===== src/rtl/instr_sequencer.sv =====
// Instruction fetch and phase sequencer.
// Reads a small program store at the address supplied by the program counter
// and steps each instruction through FETCH, DECODE, EXECUTE and WRITEBACK,
// emitting one strobe per phase. Any new address restarts the sequence, so the
// block works with counter slots of any length without knowing that length.
module instr_sequencer #(
  parameter int ADDR_W  = 5,
  parameter int INSTR_W = 8,
  parameter int DEPTH   = 32
) (
  input  logic               clk,
  input  logic               rst,
  input  logic [ADDR_W-1:0]  address,
  input  logic               prog_we,
  input  logic [ADDR_W-1:0]  prog_addr,
  input  logic [INSTR_W-1:0] prog_data,
  output logic [INSTR_W-1:0] instr,
  output logic [2:0]         opcode,
  output logic [1:0]         rd,
  output logic [1:0]         rs,
  output logic               mode,
  output logic [2:0]         phase,
  output logic               rf_re,
  output logic               alu_en,
  output logic               rf_we,
  output logic               wb_lost,
  output logic               halt
);

  typedef enum logic [2:0] {
    FETCH     = 3'd0,
    DECODE    = 3'd1,
    EXECUTE   = 3'd2,
    WRITEBACK = 3'd3,
    WAIT      = 3'd4,
    HALTED    = 3'd5
  } state_t;

  localparam logic [2:0] OP_NOP  = 3'b000;
  localparam logic [2:0] OP_HALT = 3'b111;

  state_t              state;
  state_t              state_d;
  logic [ADDR_W-1:0]   addr_q;
  logic [INSTR_W-1:0]  store [DEPTH] = '{default: '0};
  logic                changed;
  logic                writing;
  logic                load_instr;
  logic                lost_d;

  // Fixed field layout of the 8-bit instruction word.
  assign opcode  = instr[7:5];
  assign rd      = instr[4:3];
  assign rs      = instr[2:1];
  assign mode    = instr[0];
  assign phase   = state;

  // Every opcode other than NOP and HALT reads, computes and writes back.
  assign writing = (opcode != OP_NOP) && (opcode != OP_HALT);
  assign changed = (address != addr_q);

  // Program store write port; independent of reset and of the halted state.
  // Reads happen on the same edge, so a colliding fetch sees the old word.
  always_ff @(posedge clk) begin
    if (prog_we)
      store[prog_addr] <= prog_data;
  end

  // Next-state, restart and strobe decode; an address change overrides
  // every normal transition, but nothing leaves HALTED except reset.
  always_comb begin
    state_d    = state;
    load_instr = 1'b0;
    lost_d     = 1'b0;
    rf_re      = 1'b0;
    alu_en     = 1'b0;
    rf_we      = 1'b0;

    if (state == HALTED) begin
      state_d = HALTED;
    end else if (changed) begin
      state_d = FETCH;
      lost_d  = (state == EXECUTE) && writing;
    end else begin
      unique case (state)
        FETCH: begin
          state_d    = DECODE;
          load_instr = 1'b1;
        end
        DECODE:    state_d = EXECUTE;
        EXECUTE:   state_d = (opcode == OP_HALT) ? HALTED : WRITEBACK;
        WRITEBACK: state_d = WAIT;
        WAIT:      state_d = WAIT;
        default:   state_d = FETCH;
      endcase
    end

    rf_re  = (state == DECODE)    && writing;
    alu_en = (state == EXECUTE)   && writing;
    rf_we  = (state == WRITEBACK) && writing;
  end

  // State, accepted address, instruction latch and flag registers.
  always_ff @(posedge clk) begin
    if (!rst) begin
      state   <= FETCH;
      addr_q  <= '0;
      instr   <= '0;
      wb_lost <= 1'b0;
      halt    <= 1'b0;
    end else begin
      state   <= state_d;
      wb_lost <= lost_d;
      if (state != HALTED && changed)
        addr_q <= address;
      if (load_instr)
        instr <= store[address];
      if (state_d == HALTED)
        halt <= 1'b1;
    end
  end

endmodule


===== config.mk =====
export PLATFORM = asap7
export DESIGN_NAME = instr_sequencer
export DESIGN_NICKNAME = d
export VERILOG_FILES = /design/src/rtl/instr_sequencer.sv
export SDC_FILE = /design/constraint.sdc
export NUM_CORES = 1
export LEC_CHECK = 0
export BUFFER_PORTS_ARGS = -buffer_cell BUFx2_ASAP7_75t_R
export CORE_AREA = 1 1 18.8 19
export CORNER = BC
export DETAILED_ROUTE_END_ITERATION = 8
export DIE_AREA = 0 0 19.8 20
export GPL_TIMING_DRIVEN = 0
export MAX_ROUTING_LAYER = M5
export PLACE_DENSITY = 0.91
export REMOVE_ABC_BUFFERS = 1
export SLEW_MARGIN = 30
export SYNTH_ARGS = -nofsm -noshare
export SYNTH_HDL_FRONTEND = slang
export SYNTH_SLANG_ARGS = --single-unit

===== constraint.sdc =====
# times in ps, capacitances in fF
create_clock -name clk -period 195 [get_ports clk]
set_input_delay 29.25 -clock clk [delete_from_list [all_inputs] [get_ports clk]]
set_output_delay 29.25 -clock clk [all_outputs]
set_load 5 [all_outputs]

* After elaboration in Yosys (flattened, before gate mapping)
Memory sizes are Yosys's and may differ from the RTL's. A register that Yosys moved wholly into a read port is not among the register bits.
Cells that the tools add are included.
Widths: inputs -> output; s select.
** Word-level totals
- Register bits after elaboration :: 10
- Memories :: 1
- Bits in writable memories :: 256
- Logic and storage cells :: 36
** Memories
- store :: words 32, bits a word 8, rd ports 1, clocked after memory_dff 1, write ports 1, RTL line 45 : logic [INSTR_W-1:0] store [DEPTH] = '{default: '0};
** Operators by class
- Muxes and demuxes :: 9
- Bitwise gates (word level) :: 2
- Equality and inequality tests :: 10
- Reduce and logical (&&, ||, !) cells :: 10
** Operators with widths (count)
- $eq 3x3->1 const B :: 4
- $pmux 3 s4 :: 1
- $mux 3 :: 3
- $eq 3x2->1 const B :: 2
- $ne 3x3->1 const B :: 2
- $logic_and 1x1->1 :: 5
- $mux 1 :: 5
- $ne 5x5->1 :: 1
- $eq 3x1->1 const B :: 1
- $logic_not 3->1 :: 1
- $reduce_bool 3->1 :: 1
- $reduce_or 3->1 :: 1
- $not 1->1 :: 2
- $reduce_or 2->1 :: 1
- $logic_not 1->1 :: 1

* Longest topological paths before layout
Gate-level depths: netlist of the first run.
- Depth in word-level cells :: 6
- Depth in mapped cells :: 8
- Mapped depth without buffers :: 5

* Least setup slack after synthesis of the first run
No wires, ideal clock.
- Path type :: in2reg
- Start point :: input address[3]
- End point :: register instr[0], read port of store
- Setup time :: 15.4 ps
- Arrival time :: 169.7 ps
- Buffers on the path :: 1
- Setup slack :: 9.9 ps
- Required time :: 179.6 ps
- Cell stages on the path :: 6
- Path through :: BUFx4f XOR2x2 AND5x2 AND4x1 AND2x2 AO32x1
** On the way
- Longest elaborated chain between the ends :: 3
** RTL lines
- from (decl) :: RTL line 13 : input logic [ADDR_W-1:0] address,
- $ne 5x5->1 :: RTL line 60 : assign changed = (address != addr_q);
- $mux 1 :: RTL line 81 : end else if (changed) begin
- $mux 1 :: RTL line 79 : if (state == HALTED) begin
- to (decl) :: RTL line 17 : output logic [INSTR_W-1:0] instr,
Several ways; a longest one is shown, not always the timed one.
A chain may end at the register's enable or synchronous reset.

* Worst setup path after layout of the first run
- Start point :: register instr[7], read port of store
- End point :: output rf_re
** On the way
- Longest elaborated chain between the ends :: 3
** RTL lines
- $ne 3x3->1 or $reduce_bool 3->1 (tied branches) :: RTL line 59 : assign writing = (opcode != OP_NOP) && (opcode != OP_HALT);
- $logic_and 1x1->1 (*) :: RTL line 59
- $logic_and 1x1->1 (*) :: RTL line 98 : rf_re = (state == DECODE) && writing;
- to (decl) :: RTL line 23 : output logic rf_re,
Every way passes the cells marked *; elsewhere a longest branch is shown, timed or not.

==> run_results.csv, run 1 <==
group,metric,value,unit
run_status,status,"finished with violations",
run_status,violations,"setup timing",
sta,min_period,228,ps
setup_path,critPathRequiredTime,166,ps
floorplan,initial_core_util,0.590,
grt,grt_pass1_vias,11300,
setup_path,critical-path-top-delay-family,"simple AND/OR/NAND/NOR gates",
synth,ys_seq_elements,274,
setup_path,worstSetupPathType,"reg2out",
pwr,p_per_area,32500,nW/um2
setup_path,cp-end-kind,"output port",
min_path,hp-class,"in2reg",
final_layout,nFillCells,1351,
clock_network,h-tree-depth,1,
synth,ys.flop_type,"DFFHQNx1",
synth,synth_top_area_share,0.428,
route,viasPerCell,8.13,
clock_network,cts_made_buffers,30,
setup_path,critical_path_buf_inv_count,2,
synth,async_reset_ff_frac,0,
grt,grtUsageTotal,0.148,
run,drv_cap,0,
final_layout,drive_above_1_share,0.314,
floorplan,die_w,19.8,um
clock_network,clkTransAtPathRegs,13,ps
route,drt_iter0_markers,378,
floorplan,die_area,396,um2
pwr,leakage,122,nW
final_layout,area_growth,5.57,%
sta,max_slew_margin,0.351,
floorplan,die_y,20,um
sta,rsz0062_at_grt,"true",
clock_network,clk_path_buf_depth,3,
synth,synth_seq_area_share,0.428,
sta,maxClockFrequency,4.38,GHz
route,vias,12800,
floorplan,rows,66,
pwr,vdd_drop_max,7.73,mV
final_layout,final_util,0.623,
final_layout,n_antenna_cell,0,
grt,grt_pass1_wl,5900,um
synth,synth_cell_types,22,
synth,syn_area,187,um2
setup_path,cp.arrival,199,ps
synth,synth.area.top_cells,"DFFHQNx1 43%, NAND2x1 9.7%, AO21x1 9.3%",
setup_path,crit_slowest_cell,"DFFHQNx1",
grt,gr-total-overflow,0,
sta,tightest_slew,208,ps
pwr,power,0.00640,W
floorplan,ios,45,
synth,synth_area_leader_cell,"DFFHQNx1",
setup_path,slowest_delay,42,ps
placement,hpwl,2270,um
clock_network,insertion_delay,78,ps
sta,drv_slew,0,
synth,synthCells,1443,
synth,synth_most_common_cell,"DFFHQNx1",
sta,hold_violations,0,
placement,routabilityCongestion,0.649,
placement,io_buffers,44,
setup_path,cp-start-kind,"register",
clock_network,cts_root_buffer,"BUFx4",
synth,ys_top_cells_by_count,"274 x DFFHQNx1, 207 x NAND2x1, 198 x AO21x1, 148 x OA21x2, 114 x BUFx2",
sta,setup_viol,14,
route,avgRoutedWirePerCell,2.41,um
synth,synth_warnings,1,
floorplan,core-area,317,um2
route,first_pass_iters,4,
clock_network,cts_tree,"built",
route,drtAntennaViolNets,0,
setup_path,crit_path_cell_trace,"INVx2, AND3x4, NOR2x2, AND4x1, BUFx3",
setup_path,cp_max_fo,3,
sta,period_share,1.17,
route,wl,3780,um
sta,finClkSkew,6.68,ps
grt,grt_max_degree,75,
sta,finalWorstSetupSlack,-33.2,ps
clock_network,cts.sinks,274,
synth,syn_avg_cell_area,0.129,um2
final_layout,fin_nets,1436,
route,drc,0,
metal layers:
metal	routed length, um	track usage	vias to the layer above
M7	0	-	-
M6	0	-	0
M5	57	0.0141	0
M3	1840	0.229	982
M1	-	-	4831
M2	1320	0.281	6881
M4	560	0.0270	63
final cells by class:
class                      instances  area, um2  area share
clock inverter                     1     0.0729    0.000370
inverter                          90       4.13      0.0209
multi-input combinational        949       93.4       0.474
tap                              132       3.85      0.0195
clock buffer                      54       8.59      0.0436
sequential                       274       79.9       0.406
timing repair buffer              70       7.09      0.0359
layout by cell type, fill, tap and decap left out, types with 17 or more instances in the layout:
cell type,instances
OA211x2,70
AND3x1,44
NOR2x1,88
OR3x1,42
AOI221x1,32
AND2x2,79
AO21x1,198
BUFx3,17
BUFx2,44
OA21x2,148
DFFHQNx1,271
BUFx8,29
NAND2x1,201
INVx1,81
stage by stage:
step	area (um2)	cells	setup TNS (ps)	setup WS, ps	hold WS, ps
2_1_floorplan	177	1313	-1031	-29.3	28.7
3_3_place_gp	184	1489	-14392	-417	44.0
3_5_place_dp	185	1493	-11555	-149	43.7
4_1_cts	196	1566	-89.6	-31.7	1.91
5_1_grt	197	1570	-138	-40.6	0.783
6_report	197	1570	-120	-33.2	0.542
kinds of logic after synthesis:
group	synth area share
AOI/OAI and AO/OA	0.270
and+or+nand+nor	0.223
DFF	0.428
buffers and inverters	0.0752
xor gates and xnor gates	0.00429
state kept, by name, indices dropped and copies added, names as in the netlist:
name	cells
instr	8
addr_q	5
wb_lost	1
halt	1
store	256
phase	3
what timing repair did:
action,4_1_cts,5_1_grt
setup buffers,10,5
endpoints found under the hold margin,14,0
pin swaps,3,1
hold buffers,7,0
endpoints found under the setup margin,52,28
gates cloned,1,1
gates resized for setup,28,23
worst paths after layout:
kind | start | to | slack [ps] | depth (start not counted)
worst max-delay path | instr[7] | rf_re | -33 | 5
worst min-delay path | prog_data[1] | store[17][1] | 0.5 | 2
worst max register to register | addr_q[4] | instr[3] | 5 | 5
worst min register to register | store[21][2] | store[21][2] | 45 | 2
power breakdown:
part | internal [W] | leakage [nW] | switching [W]
clock | 0.00111 | 7.43 | 0.000763
combinational | 0.000825 | 74.0 | 0.000578
sequential | 0.00283 | 40.2 | 0.000284
(Power assumes the default switching activity.)
==> inputs of run 2 (changes only) <==
--- a/config.mk
+++ b/config.mk
@@ -10,7 +10,6 @@
 export CORNER = BC
 export DETAILED_ROUTE_END_ITERATION = 8
 export DIE_AREA = 0 0 19.8 20
-export GPL_TIMING_DRIVEN = 0
 export MAX_ROUTING_LAYER = M5
 export PLACE_DENSITY = 0.91
 export REMOVE_ABC_BUFFERS = 1
==> run_results.csv, run 2 (synthesis results as in run 1) <==
group,metric,value,unit
sta,drv_slew,0,
final_layout,final_common_cell,"DFFHQNx1",
sta,holdWs,1.13,ps
grt,grtUsageTotal,0.158,
pwr,pwr-share-clk,0.266,
run_status,status,"finished with violations",
route,viasPerCell,8.01,
sta,max_slew_margin,0.630,
pwr,vdd_drop_max,9.73,mV
setup_path,cp_max_fo,3,
placement,place.detailed.instances,1583,
min_path,hp-class,"in2reg",
route,drc,0,
setup_path,crit_path_cell_trace,"INVx2, AND3x2, NOR2x2, AND2x2, BUFx6f",
placement,placed_area,195,um2
run_status,violations,"setup timing",
sta,maxClockFrequency,4.35,GHz
route,vias,13300,
min_path,min_from,"prog_data[4]",
pwr,seq_power_share,0.500,
setup_path,reg2reg_slack,5,ps
setup_path,worstRegToRegCells,5,
setup_path,timing.rr.end,"instr[4]",
sta,rsz0062_at_grt,"true",
clock_network,cts_tree,"built",
setup_path,worstSetupPathType,"reg2out",
final_layout,postLayoutCellArea,205,um2
route,avgRoutedWirePerCell,2.48,um
setup_path,slowest_delay,41,ps
placement,dpl_worst_slack,-16.6,ps
placement,routabilityCongestion,0.710,
placement,hpwl,2810,um
pwr,power_frac_comb,0.234,
final_layout,reg_top3,"store: 256 flops, instr: 8 flops, addr_q: 5 flops",
final_layout,nFillCells,1419,
clock_network,insertion_delay,77,ps
pwr,leakage,131,nW
setup_path,cp-start-kind,"register",
grt,grt_max_degree,47,
pwr,p_int,0.00463,W
setup_path,critPathRequiredTime,166,ps
sta,min_period,230,ps
clock_network,cts_root_buffer,"BUFx4",
final_layout,drive_above_1_share,0.347,
floorplan,die_w,19.8,um
clock_network,h-tree-depth,1,
route,drt_iter0_markers,415,
floorplan,ios,45,
min_path,holdPathEnd,"store[5][4]",
min_path,hold_depth,2,
route,drtAntennaViolNets,0,
sta,finalWorstSetupSlack,-34.9,ps
pwr,p_sw,0.00164,W
route,first_pass_iters,6,
sta,hold_violations,0,
grt,gr-total-overflow,0,
clock_network,clkTransAtPathRegs,13,ps
clock_network,clk_path_buf_depth,3,
final_layout,fin_nets,1533,
route,wl,4120,um
sta,finClkSkew,5.73,ps
floorplan,initial_core_util,0.590,
final_layout,final_util,0.648,
floorplan,core-area,317,um2
final_layout,layout_common_cells,"273 x DFFHQNx1, 207 x NAND2x1, 198 x AO21x1",
pwr,p_sw_frac,0.262,
clock_network,cts.sinks,274,
setup_path,reg2reg_from,"addr_q[4]",
setup_path,cp.arrival,201,ps
sta,setup_viol,3,
floorplan,rows,66,
final_layout,largest_register,"store",
final_layout,n_antenna_cell,0,
grt,grt_pass1_wl,6230,um
final_layout,area_growth,9.90,%
setup_path,critical-path-top-delay-family,"simple AND/OR/NAND/NOR gates",
route,wl_m4,617,um
setup_path,critical_path_buf_inv_count,2,
placement,io_buffers,44,
setup_path,cp-end-kind,"output port",
floorplan,die_area,396,um2
pwr,p_per_area,30600,nW/um2
grt,grt_pass1_vias,11700,
setup_path,crit_slowest_cell,"DFFHQNx1",
route,wl_m3,2010,um
final_layout,largest_reg_flops,256,
sta,period_share,1.18,
floorplan,die_y,20,um
final_layout,fin_cells,1663,
run,drv_cap,0,
clock_network,cts_made_buffers,31,
sta,tightest_slew,118,ps
route,wl_m2,1420,um
run 2: repair_timing:
item / 4_1_cts / 5_1_grt
hold endpoints to repair: 57 / 1
resized for setup: 12 / 19
hold buffers: 21 / 1
setup buffers: 6 / 0
endpoints found under the setup margin: 5 / 11
pin swaps: 3 / 1
run 2: how the worst max path moves through the flow:
stage	from	cells after the start	endpoint
after global routing	instr[6]	5	alu_en
after floorplan	prog_addr[0]	4	store[0][0]
final	instr[6]	5	alu_en
after global placement	address[1]	6	instr[2]
after detailed placement	address[1]	6	instr[2]
after CTS	instr[6]	5	rf_re
run 2: layout make-up:
| type | instances | area, um2 | share of cell area |
|---|---|---|---|
| tap | 132 | 3.85 | 0.0188 |
| sequential | 274 | 79.9 | 0.389 |
| clock buffer | 51 | 7.33 | 0.0357 |
| inverter | 90 | 4.02 | 0.0196 |
| timing repair buffer | 166 | 17.1 | 0.0836 |
| clock inverter | 1 | 0.0729 | 0.000355 |
| multi-input combinational | 949 | 92.9 | 0.453 |
run 2: stage by stage:
step           setup TNS, ps  power (W)
2_1_floorplan          -1031    0.00433
3_3_place_gp           -84.2    0.00459
3_5_place_dp           -95.5    0.00462
4_1_cts                 -109    0.00625
5_1_grt                 -126    0.00640
6_report               -98.8    0.00627
run 2: per-layer routing:
metal / part of all wire / GRT usage
M5: 0.017 / 0.0166
M6: 0 / -
M4: 0.15 / 0.0306
M2: 0.35 / 0.294
M7: 0 / -
M3: 0.49 / 0.249
run 2: power groups by stage:
| stage | logic [W] | clock network [W] | registers (W) |
|---|---|---|---|
| 3_3_place_gp | 0.00141 | 0 | 0.00319 |
| 5_1_grt | 0.00152 | 0.00173 | 0.00315 |
| 3_5_place_dp | 0.00143 | 0 | 0.00319 |
| 4_1_cts | 0.00145 | 0.00166 | 0.00313 |
| 2_1_floorplan | 0.00117 | 0 | 0.00315 |
| 6_report | 0.00147 | 0.00167 | 0.00313 |
==> inputs of run 3 (changes only) <==
--- a/config.mk
+++ b/config.mk
@@ -6,10 +6,10 @@
 export NUM_CORES = 1
 export LEC_CHECK = 0
 export BUFFER_PORTS_ARGS = -buffer_cell BUFx2_ASAP7_75t_R
-export CORE_AREA = 1 1 18.8 19
+export CORE_AREA = 1 1 23.9 15
 export CORNER = BC
 export DETAILED_ROUTE_END_ITERATION = 8
-export DIE_AREA = 0 0 19.8 20
+export DIE_AREA = 0 0 24.9 16
 export MAX_ROUTING_LAYER = M5
 export PLACE_DENSITY = 0.91
 export REMOVE_ABC_BUFFERS = 1
==> run_results.csv, run 3 (synthesis results as in run 1) <==
group,metric,value,unit
sta,setup_viol,3,
clock_network,cts_tree,"built",
setup_path,reg2reg_from,"addr_q[4]",
setup_path,critPathRequiredTime,166,ps
route,wl_m4,726,um
placement,routabilityCongestion,0.681,
route,avgRoutedWirePerCell,2.59,um
floorplan,die_area,398,um2
final_layout,largest_reg_flops,256,
pwr,seq_power_share,0.518,
floorplan,initial_core_util,0.594,
final_layout,drive_above_1_share,0.325,
setup_path,cp.arrival,191,ps
route,drtAntennaViolNets,0,
run,drv_cap,0,
sta,finalWorstSetupSlack,-24.8,ps
clock_network,clk_path_buf_depth,3,
final_layout,final_common_cell,"DFFHQNx1",
final_layout,layout_common_cells,"273 x DFFHQNx1, 206 x NAND2x1, 198 x AO21x1",
pwr,power,0.00603,W
min_path,hp-class,"in2reg",
sta,min_period,220,ps
pwr,power_frac_comb,0.241,
sta,hold_violations,0,
min_path,min_from,"rst",
sta,max_slew_margin,0.612,
floorplan,core-area,315,um2
setup_path,cp_max_fo,3,
final_layout,n_antenna_cell,0,
final_layout,fin_cells,1583,
pwr,vdd_drop_max,10.0,mV
floorplan,die_w,24.9,um
floorplan,rows,51,
clock_network,cts_made_buffers,14,
grt,grtUsageTotal,0.158,
grt,grt_pass1_vias,11600,
final_layout,reg_top3,"store: 256 flops, instr: 8 flops, addr_q: 5 flops",
grt,gr-total-overflow,0,
floorplan,ios,45,
final_layout,nFillCells,1401,
placement,io_buffers,44,
run_status,violations,"setup timing",
sta,maxClockFrequency,4.55,GHz
clock_network,cts.sinks,274,
route,wl_m3,1820,um
setup_path,worstSetupPathType,"reg2out",
grt,grt_pass1_wl,6240,um
placement,hpwl,2860,um
pwr,p_sw_frac,0.267,
placement,place.detailed.instances,1554,
pwr,pwr-share-clk,0.241,
setup_path,reg2reg_slack,4,ps
route,wl,4100,um
setup_path,crit_slowest_cell,"DFFHQNx1",
clock_network,cts_root_buffer,"BUFx8",
route,wl_m2,1490,um
final_layout,area_growth,6.95,%
route,drc,0,
setup_path,cp-start-kind,"register",
pwr,p_sw,0.00161,W
setup_path,cp-end-kind,"output port",
sta,period_share,1.13,
floorplan,die_y,16,um
clock_network,h-tree-depth,1,
pwr,leakage,127,nW
route,vias,13200,
sta,holdWs,1.42,ps
route,viasPerCell,8.34,
grt,grt_max_degree,32,
placement,dpl_worst_slack,-8.33,ps
sta,tns,-68.6,ps
route,first_pass_iters,4,
sta,drv_slew,0,
clock_network,insertion_delay,64,ps
pwr,p_int,0.00442,W
sta,tightest_slew,124,ps
route,drt_iter0_markers,438,
sta,rsz0062_at_grt,"true",
setup_path,slowest_delay,44,ps
clock_network,clkTransAtPathRegs,19,ps
run_status,status,"finished with violations",
final_layout,fin_nets,1496,
setup_path,cp-startpoint,"instr[6]",
pwr,p_per_area,30200,nW/um2
final_layout,largest_register,"store",
setup_path,crit_path_cell_trace,"INVx2, AND3x4, NOR2x2, AND4x1, BUFx3",
sta,finClkSkew,5.40,ps
-- run 3: changes by cell type in the layout (fill, tap and decap cells not counted), moves of 2 or more --
cell and change:
BUFx8 -25, BUFx2 -20, BUFx16f +12, BUFx6f -12, BUFx3 +11, BUFx4f -11, BUFx4 -3, AND3x2 -2
INVx1 +2, INVx2 -2
-- run 3: per-stage QoR --
step,instance area (um2),utilization
final,200,0.635
after global routing,200,0.635
after CTS,199,0.634
after detailed placement,193,0.615
after global placement,193,0.615
after floorplan,177,-
-- run 3: what timing repair did --
item / in CTS / in global routing
pin swaps: 3 / 2
endpoints found under the setup margin: 3 / 12
resized for setup: 11 / 5
setup buffers: 4 / 1
hold buffers: 2 / 0
hold endpoints to repair: 7 / 0
-- run 3: worst max-delay path: cells and delay by family (launching register included) --
family / cells / cell delay [ps]
AND/OR/NAND/NOR: 3 / 54
buffers and inverters: 2 / 26
flip-flops: 1 / 44
-- run 3: layout make-up --
cell class	instances	area, um2	share of cell area
flip-flops and latches	274	79.9	0.400
clock buffers	22	5.25	0.0263
inverters	90	3.99	0.0200
repair buffers	146	14.4	0.0723
well taps	102	2.97	0.0149
multi-input cells	949	93.1	0.466
-- run 3: path summary, 6_finish.rpt --
kind | to | cells after the start
min reg2reg | store[28][5] | 2
max reg2reg | instr[7] | 5
max | rf_re | 5
min | halt | 3
-- run 3: power groups by stage --
stage               combinational, W  sequential [W]  clock (W)
finish                       0.00146         0.00312    0.00145
global route                 0.00151         0.00314    0.00150
detailed placement           0.00143         0.00319          0
global placement             0.00141         0.00318          0
CTS                          0.00144         0.00313    0.00145
floorplan                    0.00117         0.00315          0
-- run 3: metal layers --
layer	track usage	up-vias	part of all wire
M1	-	4934	-
M3	0.225	1016	0.44
M7	-	-	0
M2	0.310	7190	0.36
M4	0.0499	64	0.18
M6	-	0	0
M5	0.0111	0	0.015
